[src/rtl/fetch_unit_pkg.sv]
// Shared fetch/decode definitions: state encoding, halt opcode and default widths.
// The decoder and fetch_unit both import this so their field widths agree.
package fetch_unit_pkg;

  localparam int INSTR_W       = 9;
  localparam int PC_W_DEF      = 10;
  localparam int LUT_IDX_W_DEF = 5;

  localparam logic [INSTR_W-1:0] HALT_INSTR = 9'h1FF;

  typedef enum logic [1:0] {
    FS_IDLE = 2'd0,
    FS_RUN  = 2'd1,
    FS_DONE = 2'd2
  } fetch_state_t;

endpackage

[src/rtl/fetch_unit_if.sv]
// Decoder/host-facing bundle of fetch_unit: run handshake, decoder controls,
// LUT write port and the registered ROM address outputs.
interface fetch_unit_if import fetch_unit_pkg::*; #(
  parameter int PC_W      = PC_W_DEF,
  parameter int LUT_IDX_W = LUT_IDX_W_DEF
) ();

  logic                 Start;
  logic                 Jump;
  logic                 BranchEn;
  logic                 BranchAccept;
  logic                 Halt;
  logic [LUT_IDX_W-1:0] BranchIdx;
  logic                 LutWe;
  logic [LUT_IDX_W-1:0] LutWAddr;
  logic [PC_W-1:0]      LutWData;
  logic [PC_W-1:0]      ProgCtr;
  logic                 InstrValid;
  logic                 Done;

  modport master (
    output Start, Jump, BranchEn, BranchAccept, Halt, BranchIdx,
    output LutWe, LutWAddr, LutWData,
    input  ProgCtr, InstrValid, Done
  );

  modport slave (
    input  Start, Jump, BranchEn, BranchAccept, Halt, BranchIdx,
    input  LutWe, LutWAddr, LutWData,
    output ProgCtr, InstrValid, Done
  );

endinterface

[src/rtl/fetch_unit_branch_lut.sv]
// Branch-target table: 2^IDX_W absolute PC entries, cleared on reset.
// Gated synchronous write, combinational read (read returns pre-write data).
module fetch_unit_branch_lut #(
  parameter int PC_W  = 10,
  parameter int IDX_W = 5
) (
  input  logic             clk,
  input  logic             rst_n,
  input  logic             we,
  input  logic [IDX_W-1:0] waddr,
  input  logic [PC_W-1:0]  wdata,
  input  logic [IDX_W-1:0] raddr,
  output logic [PC_W-1:0]  rdata
);

  localparam int DEPTH = 1 << IDX_W;

  logic [PC_W-1:0] mem [DEPTH];

  always_ff @(posedge clk or negedge rst_n) begin
    if (!rst_n) begin
      for (int i = 0; i < DEPTH; i++) begin
        mem[i] <= '0;
      end
    end else if (we) begin
      mem[waddr] <= wdata;
    end
  end

  assign rdata = mem[raddr];

endmodule

[src/rtl/fetch_unit.sv]
// PC sequencer: one instruction per cycle in RUN, next PC registered from halt/jump/branch/increment.
// Falling off the top of ROM parks in DONE rather than wrapping; LUT is only writable outside RUN.
module fetch_unit import fetch_unit_pkg::*; #(
  parameter int              PC_W       = PC_W_DEF,
  parameter int              LUT_IDX_W  = LUT_IDX_W_DEF,
  parameter logic [PC_W-1:0] START_ADDR = '0
) (
  input  logic         Clk,
  input  logic         Reset_n,
  fetch_unit_if.slave  bus
);

  localparam logic [PC_W-1:0] PC_MAX = '1;

  fetch_state_t    state;
  logic            lut_we;
  logic            take_target;
  logic [PC_W-1:0] lut_target;

  // Blocking writes during RUN keeps the table stable under the instruction stream.
  assign lut_we      = bus.LutWe && (state != FS_RUN);
  assign take_target = bus.Jump || (bus.BranchEn && bus.BranchAccept);

  fetch_unit_branch_lut #(
    .PC_W  (PC_W),
    .IDX_W (LUT_IDX_W)
  ) u_branch_lut (
    .clk   (Clk),
    .rst_n (Reset_n),
    .we    (lut_we),
    .waddr (bus.LutWAddr),
    .wdata (bus.LutWData),
    .raddr (bus.BranchIdx),
    .rdata (lut_target)
  );

  always_ff @(posedge Clk or negedge Reset_n) begin
    if (!Reset_n) begin
      state          <= FS_IDLE;
      bus.ProgCtr    <= '0;
      bus.InstrValid <= 1'b0;
      bus.Done       <= 1'b0;
    end else begin
      case (state)
        FS_IDLE, FS_DONE: begin
          if (bus.Start) begin
            state          <= FS_RUN;
            bus.ProgCtr    <= START_ADDR;
            bus.InstrValid <= 1'b1;
            bus.Done       <= 1'b0;
          end
        end
        FS_RUN: begin
          if (bus.Halt) begin
            state          <= FS_DONE;
            bus.InstrValid <= 1'b0;
            bus.Done       <= 1'b1;
          end else if (take_target) begin
            bus.ProgCtr <= lut_target;
          end else if (bus.ProgCtr == PC_MAX) begin
            state          <= FS_DONE;
            bus.InstrValid <= 1'b0;
            bus.Done       <= 1'b1;
          end else begin
            bus.ProgCtr <= bus.ProgCtr + PC_W'(1);
          end
        end
        default: begin
          state          <= FS_IDLE;
          bus.InstrValid <= 1'b0;
          bus.Done       <= 1'b0;
        end
      endcase
    end
  end

endmodule

[src/flat_wrapper.sv]
// flat-port wrapper written by rule: the top's interface ports become plain ports
module fetch_unit_flat import fetch_unit_pkg::*;
#(
  parameter int              PC_W       = PC_W_DEF,
  parameter int              LUT_IDX_W  = LUT_IDX_W_DEF,
  parameter logic [PC_W-1:0] START_ADDR = '0
)
  (Clk, Reset_n, bus_Start, bus_Jump, bus_BranchEn, bus_BranchAccept, bus_Halt, bus_BranchIdx, bus_LutWe, bus_LutWAddr, bus_LutWData, bus_ProgCtr, bus_InstrValid, bus_Done);
  fetch_unit_if #(.PC_W(PC_W), .LUT_IDX_W(LUT_IDX_W)) bus_i ();
  input  logic Clk;
  input  logic Reset_n;
  input wire logic [$bits(bus_i.Start)-1:0] bus_Start;
  input wire logic [$bits(bus_i.Jump)-1:0] bus_Jump;
  input wire logic [$bits(bus_i.BranchEn)-1:0] bus_BranchEn;
  input wire logic [$bits(bus_i.BranchAccept)-1:0] bus_BranchAccept;
  input wire logic [$bits(bus_i.Halt)-1:0] bus_Halt;
  input wire logic [$bits(bus_i.BranchIdx)-1:0] bus_BranchIdx;
  input wire logic [$bits(bus_i.LutWe)-1:0] bus_LutWe;
  input wire logic [$bits(bus_i.LutWAddr)-1:0] bus_LutWAddr;
  input wire logic [$bits(bus_i.LutWData)-1:0] bus_LutWData;
  output wire logic [$bits(bus_i.ProgCtr)-1:0] bus_ProgCtr;
  output wire logic [$bits(bus_i.InstrValid)-1:0] bus_InstrValid;
  output wire logic [$bits(bus_i.Done)-1:0] bus_Done;
  assign bus_i.Start = bus_Start;
  assign bus_i.Jump = bus_Jump;
  assign bus_i.BranchEn = bus_BranchEn;
  assign bus_i.BranchAccept = bus_BranchAccept;
  assign bus_i.Halt = bus_Halt;
  assign bus_i.BranchIdx = bus_BranchIdx;
  assign bus_i.LutWe = bus_LutWe;
  assign bus_i.LutWAddr = bus_LutWAddr;
  assign bus_i.LutWData = bus_LutWData;
  assign bus_ProgCtr = bus_i.ProgCtr;
  assign bus_InstrValid = bus_i.InstrValid;
  assign bus_Done = bus_i.Done;
  fetch_unit #(.PC_W(PC_W), .LUT_IDX_W(LUT_IDX_W), .START_ADDR(START_ADDR)) u_core (.Clk(Clk), .Reset_n(Reset_n), .bus(bus_i));
endmodule
[config.mk]
export PLATFORM = asap7
export DESIGN_NAME = fetch_unit_flat
export DESIGN_NICKNAME = d
export VERILOG_FILES = /design/src/rtl/fetch_unit_pkg.sv /design/src/rtl/fetch_unit_if.sv /design/src/rtl/fetch_unit_branch_lut.sv /design/src/rtl/fetch_unit.sv /design/src/flat_wrapper.sv
export SDC_FILE = /design/constraint.sdc
export NUM_CORES = 1
export LEC_CHECK = 0
export BUFFER_PORTS_ARGS = -buffer_cell BUFx2_ASAP7_75t_R
export CAP_MARGIN = 20
export CORE_MARGIN = 1
export CORE_UTILIZATION = 67
export CORNER = BC
export CTS_BUF_LIST = BUFx4_ASAP7_75t_R
export DETAILED_ROUTE_END_ITERATION = 10
export GPL_TIMING_DRIVEN = 0
export MAX_ROUTING_LAYER = M5
export PLACE_DENSITY = 0.84
export SLEW_MARGIN = 20
export SYNTH_ARGS = -nofsm -noshare
export SYNTH_HDL_FRONTEND = slang
export SYNTH_SLANG_ARGS = --single-unit
[constraint.sdc]
# times in ps, capacitances in fF
create_clock -name Clk -period 390 [get_ports Clk]
set_clock_uncertainty 20 [all_clocks]
set_input_delay 58.5 -clock Clk [delete_from_list [all_inputs] [get_ports Clk]]
set_output_delay 58.5 -clock Clk [all_outputs]
set_load 3 [all_outputs]
==> results_dict.tcl, run 1 <==
set metrics [dict create \
    core-area_sq_um 380 \
    gp_congestion 0.762 \
    final_util_pct 76.8 \
    overflow 0 \
    grtUsageTotal_pct 26.0 \
    setup_viol 0 \
    fmax_mhz 3720 \
    drive_gt1_share_pct 23.2 \
    synth_ff_type "DFFASRHQNx1" \
    period_minus_slack_ps 269 \
    power_frac_comb_pct 32.2 \
    rsz0062_at_grt "no" \
    yosysMostFrequentCell "AO21x1" \
    dp_hpwl_microns 5230 \
    vias 20700 \
    ctsHoldBuffers 29 \
    power_density_nw_per_um2 17200 \
    worstReg2RegStart "u_core.bus.ProgCtr[3]$_DFFE_PN0P_" \
    cts.sinks 332 \
    p_int_uw 3400 \
    final_cells 2518 \
    slew_viol_final 0 \
    min_path_type "input port to flop" \
    cts_buffers 55 \
    min_to "u_core.u_branch_lut.mem[262]$_DFFE_PN0P_" \
    ys_types 32 \
    grt_pass1_vias 17500 \
    firstDrtPassIters 4 \
    n_antenna_cell 0 \
    reg2regPathDepth 8 \
    antenna_left 0 \
    start_kind "flop" \
    root_buffer "BUFx4" \
    fp.dieW_microns 21.6 \
    die-height_microns 21.6 \
    fin_nets 2366 \
    synthCells 1880 \
    peakVddDrop_uv 4930 \
    cts_tree "done" \
    worstSetupPathType "flop to flop" \
    ios 40 \
    drcViolationCount 0 \
    ys_seq_elements 332 \
    dieArea_sq_um 467 \
    status "finished clean" \
    wl_microns 7730 \
    start_util_pct 67.9 \
    netSwitchingPower_uw 1620 \
    drv_cap 0 \
    finalInstanceArea_sq_um 292 \
    min_path_cells 4 \
    p_seq_share_pct 48.2 \
    p_sw_share_pct 32.3 \
    r2r-end "u_core.bus.ProgCtr[6]$_DFFE_PN0P_" \
    wl_per_cell_microns 3.07 \
    leakagePower_uw 0.141 \
    post_dp_cell_area_sq_um 281 \
    synth_area_leaders "DFFASRHQNx1 (49%), AO21x1 (12%), NOR2x1 (11%), OA211x2 (6.6%), NAND2x1 (5.3%)" \
    path_clk_slew_ps 14 \
    async_flop_share_pct 100 \
    yosys_warnings 1 \
    numPortBuffers 35 \
    layout_setup_ws_ps 121 \
    cts-htree-levels 2 \
    synth_top_cell_by_area "DFFASRHQNx1" \
    clockPowerShare_pct 19.6 \
    yosysSeqAreaShare_pct 48.8 \
    slew_headroom_pct 27.8 \
    synth_top_area_share_pct 48.8 \
    rows 72 \
    post-place-ws_ps 86.7 \
    place_inst 2394 \
    grt_max_degree 77 \
    period_share_pct 69.0 \
    critPathArrivalTime_ps 313 \
    critPathCaptureType "flop" \
    clkLatencyLatePin_ps 81 \
    min_from "bus_LutWData[2]" \
    syn_area_per_cell_sq_um 0.137 \
    cts_setup_buffers 0 \
    grt_pass1_wl_microns 11000 \
    syn2layout_area_growth_pct 13.1 \
    tightest_slew_ps 231 \
    drtIter0Drc 628 \
    ff2ff_setup_slack_ps 121 \
    synth_commonest_cells "AO21x1 (341), DFFASRHQNx1 (332), NOR2x1 (325), INVx1 (170), NAND2x1 (156)" \
    syn-cell-area_sq_um 258 \
    hold_violations 0 \
    crit_fanout 10 \
    crit_required_ps 434 \
    routed_via_density 8.23 \
    cts.repair.resized 0 \
    clockBufferDepth 3 \
]
[layout make-up]
cell class / count / area (sq um)
Inverter: 172 / 7.55
Timing Repair Buffer: 70 / 6.20
Sequential cell: 332 / 126
Clock inverter: 11 / 0.656
Multi-Input combinational cell: 1213 / 112
Fill cell: 1977 / 88.2
Tie cell: 332 / 14.5
Tap cell: 144 / 4.20
Clock buffer: 82 / 8.37
Buffer: 162 / 12.3
[sequential cells by signal, summed over array words and instances (netlist names)]
signal,cells
u_core.state,2
u_core.u_branch_lut.mem,320
u_core.bus.ProgCtr,10
[cell families (layout without fill, tap and decap cells)]
family | after synthesis | count (layout) | share of synthesized area, %
flip-flops | 332 | 332 | 48.8
AO/OA/AOI/OAI | 540 | 540 | 20.5
AND/OR/NAND/NOR | 673 | 673 | 23.0
other | 1 | 332 | 0.0170
buffers and inverters | 334 | 497 | 7.71
[critical path, stage by stage (launching register included)]
cell and delay [ps]:
DFFASRHQNx1 52, OR4x2 43, OR4x2 40, OA21x2 27
AOI21x1 16, BUFx6f 18, AO21x1 12, AO21x1 14
OR2x2 13
[layout by cell type, fill, tap and decap left out, drive strengths merged, types with 3 or more instances in the layout]
cell         n
OR2         13
OAI21       14
AND2        27
NOR2       325
NAND2      156
OA21        26
AO32         3
OR3         90
AND4         3
AO21       343
BUF        314
DFFASRHQN  332
AND3        50
INV        183
OR4          7
TIEHI      332
OA211      147
[power groups by stage]
stage | combinational, uW | sequential, uW | clock (uW)
floorplan | 1370 | 2380 | 0
global placement | 1540 | 2460 | 0
detailed placement | 1570 | 2430 | 0
CTS | 1590 | 2410 | 970
global route | 1670 | 2440 | 1020
finish | 1620 | 2420 | 986
[metal layers]
| metal | up-vias | track usage, % | wire, microns |
|---|---|---|---|
| M7 | - | - | 0 |
| M6 | 0 | - | 0 |
| M5 | 0 | 5.04 | 303 |
| M4 | 309 | 9.08 | 1760 |
| M3 | 2626 | 39.4 | 3660 |
| M2 | 11000 | 45.1 | 2000 |
| M1 | 6793 | - | - |
[how the worst max path moves through the flow]
stage,start,endpoint,slack [ps],depth (start not counted)
after floorplan,u_core.bus.ProgCtr[3]$_DFFE_PN0P_,u_core.bus.ProgCtr[3]$_DFFE_PN0P_,135,8
after global placement,Reset_n,u_core.u_branch_lut.mem[212]$_DFFE_PN0P_,-118,1
after detailed placement,bus_BranchIdx[2],u_core.bus.ProgCtr[3]$_DFFE_PN0P_,87,9
after CTS,u_core.bus.ProgCtr[3]$_DFFE_PN0P_,u_core.bus.ProgCtr[6]$_DFFE_PN0P_,122,8
after global routing,u_core.bus.ProgCtr[3]$_DFFE_PN0P_,u_core.bus.ProgCtr[6]$_DFFE_PN0P_,115,8
final,u_core.bus.ProgCtr[3]$_DFFE_PN0P_,u_core.bus.ProgCtr[6]$_DFFE_PN0P_,121,8
[metrics by stage]
| step | power, uW | setup TNS, ps | hold slack [ps] |
|---|---|---|---|
| finish | 5020 | 0 | 4.34 |
| global route | 5130 | 0 | 1.19 |
| CTS | 4960 | 0 | 0.156 |
| detailed placement | 4000 | 0 | 29.5 |
| global placement | 4000 | -31671 | 28.1 |
| floorplan | 3750 | 0 | 21.6 |
No activity file was read; power rests on OpenSTA's default activity.
==> inputs of run 2 (changes only) <==
--- a/config.mk
+++ b/config.mk
@@ -8,13 +8,13 @@
 export BUFFER_PORTS_ARGS = -buffer_cell BUFx2_ASAP7_75t_R
 export CAP_MARGIN = 20
 export CORE_MARGIN = 1
-export CORE_UTILIZATION = 67
+export CORE_UTILIZATION = 64
 export CORNER = BC
 export CTS_BUF_LIST = BUFx4_ASAP7_75t_R
 export DETAILED_ROUTE_END_ITERATION = 10
 export GPL_TIMING_DRIVEN = 0
 export MAX_ROUTING_LAYER = M5
-export PLACE_DENSITY = 0.84
+export PLACE_DENSITY = 0.8
 export SLEW_MARGIN = 20
 export SYNTH_ARGS = -nofsm -noshare
 export SYNTH_HDL_FRONTEND = slang
==> constraint.sdc (replaced) <==
# times in ps, capacitances in fF
create_clock -name Clk -period 250 [get_ports Clk]
set_clock_uncertainty 20 [all_clocks]
set_input_delay 37.5 -clock Clk [delete_from_list [all_inputs] [get_ports Clk]]
set_output_delay 37.5 -clock Clk [all_outputs]
set_load 3 [all_outputs]
==> results_dict.tcl, run 2 (synthesis gave the netlist of run 1 again) <==
set metrics [dict create \
    status "finished clean" \
    crit_required_ps 303 \
    min_path_type "input port to flop" \
    gp_congestion 0.774 \
    setup_viol 0 \
    grt_pass1_wl_microns 11100 \
    grt_busiest_layer "M2" \
    largest_register_ffs 320 \
    period_share_pct 98.7 \
    grt_pass1_vias 17500 \
    tightest_slew_ps 227 \
    syn2layout_area_growth_pct 14.2 \
    top_regs "u_core.u_branch_lut.mem (320), u_core.bus.ProgCtr (10), u_core.state (2)" \
    wl_microns 7890 \
    final_cell_mix "AO21x1 (341), DFFASRHQNx1 (332), TIEHIx1 (332), NOR2x1 (325), BUFx2 (218)" \
    root_buffer "BUFx4" \
    grt.m4_usage_pct 6.82 \
    wl_per_cell_microns 3.09 \
    path_buf_inv 2 \
    vias 20900 \
    hold_violations 0 \
    routed_via_density 8.19 \
    dp_hpwl_microns 5250 \
    crit_chain "INVx2 -> NAND2x1 -> AND2x2 -> AND3x1 -> AND2x2 -> BUFx3 -> NOR2x1 -> AO21x1" \
    drcViolationCount 0 \
    numPortBuffers 35 \
    grt_max_degree 94 \
    slew_viol_final 0 \
    leakagePower_uw 0.144 \
    dieArea_sq_um 487 \
    critPathArrivalTime_ps 299 \
    critPathCaptureType "flop" \
    crit_path_frequent_cell "AND2x2" \
    rows 74 \
    crit_fanout 10 \
    cts.sinks 332 \
    largest_register "u_core.u_branch_lut.mem" \
    slowest_stage "DFFASRHQNx1" \
    drtIter0Drc 681 \
    layout_setup_ws_ps 3.35 \
    antenna_left 0 \
    firstDrtPassIters 6 \
    n_antenna_cell 0 \
    layout_commonest_cell "AO21x1" \
    use_m2_pct 44.7 \
    path_clk_slew_ps 14 \
    ios 40 \
    fin_nets 2407 \
    cts_buffers 56 \
    clockBufferDepth 3 \
    core-area_sq_um 400 \
    start_util_pct 64.4 \
    grtUsageTotal_pct 25.1 \
    period_minus_slack_ps 247 \
    overflow 0 \
    worstSetupPathType "flop to flop" \
    slew_headroom_pct 29.0 \
    fin_total_pwr_uw 7800 \
    drive_gt1_share_pct 24.2 \
    fmax_mhz 4050 \
    die-height_microns 22.1 \
    peakVddDrop_uv 6980 \
    cts-htree-levels 2 \
    grt.m3_usage_pct 39.0 \
    fp.dieW_microns 22.1 \
    drv_cap 0 \
    power_density_nw_per_um2 26500 \
    post-place-ws_ps -30.1 \
    max_stage_delay_ps 48 \
    critPathTopFamily "simple AND/OR/NAND/NOR gates" \
    clkLatencyLatePin_ps 80 \
    start_kind "flop" \
    cts_tree "done" \
]
==> run 2: path summary, 6_finish.rpt <==
kind | cells past startpoint | start | slack (ps) | endpoint
hold / removal | 6 | bus_Halt | 3 | u_core.bus.ProgCtr[9]$_DFFE_PN0P_
setup reg to reg | 8 | u_core.state[0]$_DFFE_PN0P_ | 3 | u_core.u_branch_lut.mem[240]$_DFFE_PN0P_
hold reg to reg | 2 | u_core.u_branch_lut.mem[39]$_DFFE_PN0P_ | 29 | u_core.u_branch_lut.mem[39]$_DFFE_PN0P_
max in group asynchronous | 8 | Reset_n | 35 | u_core.u_branch_lut.mem[10]$_DFFE_PN0P_
setup / recovery | 8 | u_core.state[0]$_DFFE_PN0P_ | 3 | u_core.u_branch_lut.mem[240]$_DFFE_PN0P_
min in group asynchronous | 6 | Reset_n | 8 | u_core.u_branch_lut.mem[215]$_DFFE_PN0P_
==> run 2: worst register-to-register path: stages, from the launching register on <==
cell	delay, ps
DFFASRHQNx1	48
INVx2	11
NAND2x1	20
AND2x2	26
AND3x1	35
AND2x2	24
BUFx3	24
NOR2x1	15
AO21x1	17
==> run 2: report_power, final <==
group	internal, uW	switching (uW)	total [uW]
registers	3100	664	3770
clock network	728	730	1460
logic	1440	1130	2570
==> run 2: final cells by class <==
type,count,area (sq um)
Multi-Input combinational cell,1213,112
Tap cell,148,4.32
Fill cell,2157,106
Sequential cell,332,126
Inverter,172,7.55
Tie cell,332,14.5
Buffer,162,12.7
Timing Repair Buffer,110,9.14
Clock buffer,76,7.76
Clock inverter,9,0.539
==> run 2: timing repair <==
| action | CTS | global route |
|---|---|---|
| setup buffers | 7 | 1 |
| pin swaps | 3 | 1 |
| setup endpoints to repair | 19 | 168 |
| hold buffers | 61 | 3 |
| endpoints found under the hold margin | 445 | 5 |
==> run 2: per-layer routing <==
layer  wire, microns  up-vias
M1                 -     6866
M2              2180    11300
M3              3810     2506
M4              1630      286
M5               281        0
M6                 0        0
M7                 0        -
==> run 2: stage by stage <==
step / cells / cell area (sq um) / setup TNS (ps) / hold WS (ps) / utilization (%)
after floorplan: 2211 / 272 / -5.78 / 0.597 / -
after global placement: 2394 / 279 / -71356 / 28.4 / 69.8
after detailed placement: 2397 / 280 / -191 / 28.3 / 70.0
after CTS: 2550 / 294 / 0 / 0.158 / 73.4
after global routing: 2554 / 294 / -0.178 / 1.08 / 73.6
final: 2554 / 294 / 0 / 2.55 / 73.6
